**config.mk**
```make
export PLATFORM = asap7
export DESIGN_NAME = can_tx_arbiter
export DESIGN_NICKNAME = d
export VERILOG_FILES = /design/src/rtl/can_tx_arbiter.sv
export SDC_FILE = /design/constraint.sdc
export NUM_CORES = 1
export LEC_CHECK = 0
export BUFFER_PORTS_ARGS = -buffer_cell BUFx2_ASAP7_75t_R
export CAP_MARGIN = 10
export CORE_MARGIN = 1
export CORE_UTILIZATION = 30
export CORNER = WC
export DETAILED_ROUTE_END_ITERATION = 10
export GPL_ROUTABILITY_DRIVEN = 0
export HOLD_SLACK_MARGIN = 8.0
export PLACE_DENSITY = 0.57
export RECOVER_POWER = 50
export REMOVE_ABC_BUFFERS = 1
export SLEW_MARGIN = 20
export SYNTH_ARGS = -nofsm -noshare
export SYNTH_HDL_FRONTEND = slang
export SYNTH_SLANG_ARGS = --single-unit
```
**constraint.sdc**
```tcl
# times in ps, capacitances in fF
create_clock -name clk -period 865 [get_ports clk]
set_input_delay 259.5 -clock clk [delete_from_list [all_inputs] [get_ports clk]]
set_output_delay 259.5 -clock clk [all_outputs]
set_load 0.5 [all_outputs]
```
**src/rtl/can_tx_arbiter.sv**
```systemverilog
// Round-robin arbiter sharing one CAN controller transmit path between NUM_REQ frame sources.
// One frame is outstanding at a time; its result (or a timeout code) goes back to the granted source only.
module can_tx_arbiter #(
   parameter int         NUM_REQ        = 4,
   parameter int         TIMEOUT_CYCLES = 50_000,
   parameter logic [2:0] TIMEOUT_CODE   = 3'b111
) (
   input  logic                       clk,
   input  logic                       rst_n,
   input  logic [64*NUM_REQ-1:0]      req_tdata,
   input  logic [11*NUM_REQ-1:0]      req_tid,
   input  logic [8*NUM_REQ-1:0]       req_tkeep,
   input  logic [NUM_REQ-1:0]         req_tvalid,
   output logic [NUM_REQ-1:0]         req_tready,
   output logic [2:0]                 res_tdata,
   output logic [NUM_REQ-1:0]         res_tvalid,
   input  logic [NUM_REQ-1:0]         res_tready,
   output logic [63:0]                ctl_tdata,
   output logic [10:0]                ctl_tid,
   output logic [7:0]                 ctl_tkeep,
   output logic                       ctl_tvalid,
   input  logic                       ctl_tready,
   input  logic [2:0]                 ctl_res_tdata,
   input  logic                       ctl_res_tvalid,
   output logic                       ctl_res_tready,
   output logic                       busy,
   output logic [$clog2(NUM_REQ)-1:0] grant,
   output logic                       stale_drop
);
   localparam int          GW      = $clog2(NUM_REQ);
   localparam logic [31:0] TO_LAST = 32'(TIMEOUT_CYCLES - 1);

   typedef enum logic [1:0] {IDLE, SEND, WAIT_RES, RETURN} state_t;

   state_t               state_reg, state_next;
   logic [GW-1:0]        grant_reg, grant_next;
   logic [GW-1:0]        last_grant_reg, last_grant_next;
   logic [2:0]           code_reg, code_next;
   logic [31:0]          cnt_reg, cnt_next;
   logic                 busy_reg, stale_reg, stale_next, res_ready_reg;
   logic [NUM_REQ-1:0]   res_valid_reg, res_valid_next;
   logic                 res_hs, found;
   logic [GW-1:0]        pick, cand;
   int                   idx;

   logic [63:0] tdata_arr [NUM_REQ];
   logic [10:0] tid_arr   [NUM_REQ];
   logic [7:0]  tkeep_arr [NUM_REQ];

   for (genvar gi = 0; gi < NUM_REQ; gi++) begin : g_unpack
      assign tdata_arr[gi] = req_tdata[64*gi +: 64];
      assign tid_arr[gi]   = req_tid[11*gi +: 11];
      assign tkeep_arr[gi] = req_tkeep[8*gi +: 8];
   end

   // First valid requester after last_grant, wrapping around.
   always_comb begin
      found = 1'b0;
      pick  = last_grant_reg;
      idx   = 0;
      cand  = '0;
      for (int i = 1; i <= NUM_REQ; i++) begin
         idx = int'(last_grant_reg) + i;
         if (idx >= NUM_REQ) idx = idx - NUM_REQ;
         cand = idx[GW-1:0];
         if (!found && req_tvalid[cand]) begin
            found = 1'b1;
            pick  = cand;
         end
      end
   end

   always_comb begin
      state_next      = state_reg;
      grant_next      = grant_reg;
      last_grant_next = last_grant_reg;
      code_next       = code_reg;
      cnt_next        = cnt_reg;
      stale_next      = 1'b0;
      res_valid_next  = '0;
      res_hs          = ctl_res_tvalid & res_ready_reg;
      case (state_reg)
         IDLE: begin
            stale_next = res_hs;
            if (found) begin
               grant_next = pick;
               state_next = SEND;
            end
         end
         SEND: begin
            stale_next = res_hs;
            if (!req_tvalid[grant_reg]) begin
               state_next = IDLE;
            end else if (ctl_tready) begin
               cnt_next   = '0;
               state_next = WAIT_RES;
            end
         end
         WAIT_RES: begin
            // A real result beats a timeout firing in the same cycle.
            if (res_hs) begin
               code_next  = ctl_res_tdata;
               state_next = RETURN;
            end else if (TIMEOUT_CYCLES != 0 && cnt_reg == TO_LAST) begin
               code_next  = TIMEOUT_CODE;
               state_next = RETURN;
            end else begin
               cnt_next = cnt_reg + 32'd1;
            end
         end
         RETURN: begin
            if (res_tready[grant_reg]) begin
               last_grant_next = grant_reg;
               state_next      = IDLE;
            end
         end
         default: state_next = IDLE;
      endcase
      if (state_next == RETURN) res_valid_next[grant_next] = 1'b1;
   end

   always_ff @(posedge clk or negedge rst_n) begin
      if (!rst_n) begin
         state_reg      <= IDLE;
         grant_reg      <= '0;
         last_grant_reg <= GW'(NUM_REQ - 1);
         code_reg       <= '0;
         cnt_reg        <= '0;
         busy_reg       <= 1'b0;
         stale_reg      <= 1'b0;
         res_ready_reg  <= 1'b0;
         res_valid_reg  <= '0;
      end else begin
         state_reg      <= state_next;
         grant_reg      <= grant_next;
         last_grant_reg <= last_grant_next;
         code_reg       <= code_next;
         cnt_reg        <= cnt_next;
         busy_reg       <= (state_next != IDLE);
         stale_reg      <= stale_next;
         res_ready_reg  <= (state_next != RETURN);
         res_valid_reg  <= res_valid_next;
      end
   end

   always_comb begin
      req_tready = '0;
      if (state_reg == SEND) req_tready[grant_reg] = ctl_tready;
   end

   assign ctl_tvalid     = (state_reg == SEND);
   assign ctl_tdata      = tdata_arr[grant_reg];
   assign ctl_tid        = tid_arr[grant_reg];
   assign ctl_tkeep      = tkeep_arr[grant_reg];
   assign ctl_res_tready = res_ready_reg;
   assign res_tvalid     = res_valid_reg;
   assign res_tdata      = code_reg;
   assign busy           = busy_reg;
   assign grant          = grant_reg;
   assign stale_drop     = stale_reg;

endmodule

```
# Word level (Yosys, flattened, before mapping)
# Cells that the tools add are included.
# word_totals
regBits,48
latchBits,0
ram_bits,0
romBits,0
output_inout_bits,100
mem_count,0
# op_classes
n_addsub,9
mul,0
div,0
n_lt_le_gt_ge,13
eq_ne,10
shift,0
mux,56
bitwise_logic,3
n_reduce_logical,16
# op_table
cell,n
64-bit binary-select mux with 2-bit select,1
32-bit two-way mux,4
64-bit two-way mux,2
32-bit one-hot mux with 2 select lines,1
"32-bit by 1-bit adder with 32-bit output, second input constant",1
"32-bit by 16-bit equality test with 1-bit output, second input constant",1
2-bit two-way mux,16
11-bit binary-select mux with 2-bit select,1
11-bit two-way mux,2
"2-bit by 3-bit < comparator with 1-bit output, second input constant",6
8-bit binary-select mux with 2-bit select,1
8-bit two-way mux,2
1-bit two-way mux,13
1-bit binary-select mux with 2-bit select,6
"3-bit >= comparator, second input constant",4
4-bit two-way mux,2
2-bit one-hot mux with 4 select lines,1
"2-bit by 1-bit subtractor with 2-bit output, second input constant",4
"2-bit by 2-bit adder with 3-bit output, second input constant",2
"2-bit equality test, second input constant",3
3-bit two-way mux,2
"2-bit inequality test, second input constant",3
2-bit nonzero test,3
1-bit logical AND,5
15 further kinds,21

# Depth between registers and ports, before layout
# depth
depth_word,22
ltp_mapped,10

# Worst setup path before layout
# OpenSTA, ideal clock, no wires.
# synth_path
kind,input to output
startpoint,input port req_tdata[127]
endpoint,output port ctl_tdata[63]
t_arrival_ps,373.2
setup_slack_ps,232.3
cell_stages,4
cell_sequence,AND2x2 > AO21x1 > OR2x2 > OA21x2
# synth_between
elab_chain_len,3
# synth_rtl
element,line_no,source
from (decl),10,"input logic [64*NUM_REQ-1:0] req_tdata,"
64-bit binary-select mux with 2-bit select,152,assign ctl_tdata = tdata_arr[grant_reg];
64-bit two-way mux (not written as such) (2 in series),152,
to (decl),18,"output logic [63:0] ctl_tdata,"
# No other way between the ends. The select of a mux whose other input is x is not followed.

# Final worst setup path
# layout_path
startpoint,register grant_reg[1] (netlist: grant[1])
endpoint,output port ctl_tdata[40]
# layout_between
elab_chain_len,4
# layout_rtl
element,line_no,source
from (decl),36,"logic [GW-1:0] grant_reg, grant_next;"
from (signal assigned),135,grant_reg <= grant_next;
2-bit NOT with 3-bit output (not written as such),152,
64-bit binary-select mux with 2-bit select,152,
64-bit two-way mux (not written as such) (2 in series),152,
# No other way between the ends. The select of a mux whose other input is x is not followed.

==> key figures <==
Status
  – Run status: finished with violations
  – Failing checks: max-slew violations

CTS
  – Inserted Clock Buffers: 5
  – Clk buf depth: 2
  – Reg clk slew, reported paths: around 44 ps
  – # resized after CTS: 0
  – Later-pin clock latency in the skew report: between 80 and 90 ps
  – H-Tree Depth: 2
  – Post CTS Setup Buffer Count: 0
  – Clock Sinks: 48
  – CTS tree: done
  – # hold bufs at CTS: 0
  – Root buffer cell: BUFx4

Die
  – Die area: roughly 380 sq um
  – Die Width: ~20 microns
  – Initial core utilization: slightly above 30%
  – Core area: around 300 sq um
  – Number of top-level pins: around 450
  – Die height: ~20 microns
  – Core Rows: 64

GRT
  – GR peak layer: M2
  – M3 Use GR: approximately 18%
  – Largest net degree at the start of global routing: ~140
  – Grt M4 use: a little under 9%
  – M2 usage: 19.78%
  – GRT Overall Usage: roughly 11%
  – Gr ovfl total: 0
  – First-pass GRT wire length: 5.218 mm
  – Vias in the first global route: ~9,200

Yosys
  – Syn Area/Cell: roughly 0.11 sq um
  – Sequential share of the synthesized area: about a fifth
  – Yosys cell types: 32
  – Mapped Cells: approximately 880
  – Number of synthesized register bits: between 40 and 50
  – Synth Cell Area: 92.10 sq um
  – Synth warn: 1

Placement
  – DP HPWL: between 2 and 3 mm
  – Port Buffers: around 450
  – DP Cell Count: about 1,400

Setup path
  – CP required: 606 ps
  – Crit start category: flop
  – CP max FO: 67
  – RR Startpoint: grant[0]$_DFF_PN0_
  – CP arrival: around 560 ps
  – CP Capture Type: output pin
  – Kind of critical path: reg2out
  – Cells on worst reg2reg path: 7
  – R2r setup slk: 117 ps
  – R2r endpoint: cnt_reg[11]$_DFFE_PN0P_

Detailed routing
  – DR WL/cell: between 2 and 3 microns
  – Via count: a little under 10,000
  – Post-Route WL: ~3.6 mm
  – Starting DRT DRC Count: a little over 200
  – Avg Vias per Cell: roughly 6.7
  – First-pass iteration count of the detailed router: 4
  – Number of antenna-violating nets in the routed design: 0
  – Drt drc: 0

Timing
  – Max Clock Skew: between 7 and 8 ps
  – F_max: 1213 MHz
  – Fin. Hold Viols: 0
  – Final Max Tran Viols: 31
  – Endpoints failing setup: 0
  – Worst Tran Pin Value: 384.7 ps
  – Crit path time final: 824.3 ps
  – Total negative slack: 0 ps
  – Relative slew slack: -20.22%
  – Crit share post-route: between 90% and 100%
  – RSZ-0062 raised after global routing: no

Hold path
  – WHS Path Cells: 1
  – Hold endpoint: cnt_reg[11]$_DFFE_PN0P_
  – Worst Hold Launch: cnt_reg[11]$_DFFE_PN0P_
  – Worst hold path type: reg2reg

Layout
  – Share of cells above drive strength 1: about 66%
  – Net count of the finished layout: around 1,700
  – Layout Utilization: 42.49%
  – Post-Layout Cell Count: about 1,400
  – Syn-to-layout area delta: 39.05%
  – # fillers: approximately 1,700
  – Largest register FFs: 32
  – Ant diodes: 0

Pwr
  – Max IR drop VDD: around 1.5 mV
  – Leakage: 1514 nW
  – Power Density: ~5100 nW/um^2

Run
  – Maxcap violations: 0
## routing by layer
metal	up-vias	wire [microns]
M7	-	0
M6	0	1
M5	2	516
M4	306	616
M3	775	1403
M2	4806	1108
M1	3792	-
## through the flow
step                      setup WS (ps)  area (sq um)  hold slack, ps  power (mW)
after floorplan                   -1211         88.08           85.56      0.4936
after global placement            160.4         125.7           93.17      0.6089
after detailed placement          161.1         125.7           95.75      0.6078
after CTS                         62.23         126.4           95.29      0.6365
after global routing              23.04         128.1           99.35      0.6785
final                             40.72         128.1           94.35      0.6472
## logic make-up after synthesis
logic type	count (synthesis)	share of synthesized area, %
buffers and inverters	123	8.833
other	1	0.04749
and+or+nand+nor	377	36.82
xor gates and xnor gates	2	0.3483
AOI/OAI and AO/OA	324	34.19
DFF	48	19.76
## worst max-delay path, cell delays in order (launching register included)
cell         delay (ps)
DFFASRHQNx1         125
BUFx6f               48
BUFx24               45
BUFx24               57
AND2x2               49
AO21x1               33
OR2x2                36
OA21x2               26
BUFx2                28
## power by group
| group | leakage, nW | internal [mW] | switching [mW] | total (mW) |
|---|---|---|---|---|
| clock network | 11.4 | 0.00941 | 0.0176 | 0.0270 |
| registers | 98.8 | 0.0608 | 0.0173 | 0.0781 |
| logic | 1400 | 0.322 | 0.218 | 0.542 |
| total | 1510 | 0.392 | 0.253 | 0.647 |
## area by class of cell
cell class,instances,area [sq um],area share (%)
multi-input combinational,703,65.67,51.27
inverter,47,2.100,1.639
clock buffer,5,0.5103,0.3985
clock inverter,3,0.2187,0.1708
timing repair buffer,462,35.55,27.75
tie,48,2.100,1.639
tap,128,3.732,2.914
sequential,48,18.20,14.21
## how the worst max path moves through the flow
stage	cells past startpoint	endpoint	startpoint
finish	8	ctl_tdata[40]	grant[1]$_DFF_PN0_
global route	4	ctl_tid[2]	grant[0]$_DFF_PN0_
CTS	6	ctl_tkeep[2]	grant[1]$_DFF_PN0_
detailed placement	6	ctl_tid[2]	req_tid[13]
global placement	6	ctl_tid[2]	req_tid[13]
floorplan	6	cnt_reg[10]$_DFFE_PN0P_	grant[1]$_DFF_PN0_
## cell usage after synthesis (all sizes together)
| library cell | count | area share (%) |
|---|---|---|
| AO22 | 2 | 0.30 |
| XNOR2 | 2 | 0.35 |
| AO32 | 1 | 0.13 |
| DFFASRHQN | 48 | 20 |
| AOI21 | 7 | 0.89 |
| AND4 | 12 | 1.3 |
| AOI22 | 1 | 0.16 |
| OR5 | 5 | 0.63 |
| OAI21 | 11 | 1.4 |
| AND2 | 183 | 17 |
| OA21 | 99 | 11 |
| AO21 | 186 | 18 |
| NOR2 | 11 | 1.0 |
| INV | 47 | 2.2 |
| NOR3 | 3 | 0.52 |
| AOI221 | 1 | 0.22 |
| NAND3 | 1 | 0.17 |
| OA211 | 11 | 1.4 |
| OR2 | 92 | 8.7 |
| AO31 | 2 | 0.51 |
| AOI211 | 3 | 0.57 |
| OR4 | 17 | 1.9 |
| TIEHI | 1 | 0.047 |
| AND3 | 15 | 1.4 |
| NAND2 | 17 | 1.7 |
| OR3 | 21 | 2.0 |
| BUF | 76 | 6.6 |
## placed cells by master (no fill, tap or decap), types with 4 or more instances in the layout
cell	instances
INVx1	46
OA211x2	11
AOI21x1	7
DFFASRHQNx1	48
AND3x1	14
OR5x1	5
TIEHIx1	48
AND4x1	12
AND2x2	183
NAND2x1	17
AO21x1	186
OAI21x1	11
OR4x1	17
BUFx6f	4
OR2x2	92
OA21x2	99
NOR2x1	11
BUFx2	450
BUFx4	5
OR3x1	21
Power figures use the tool's default switching activity.
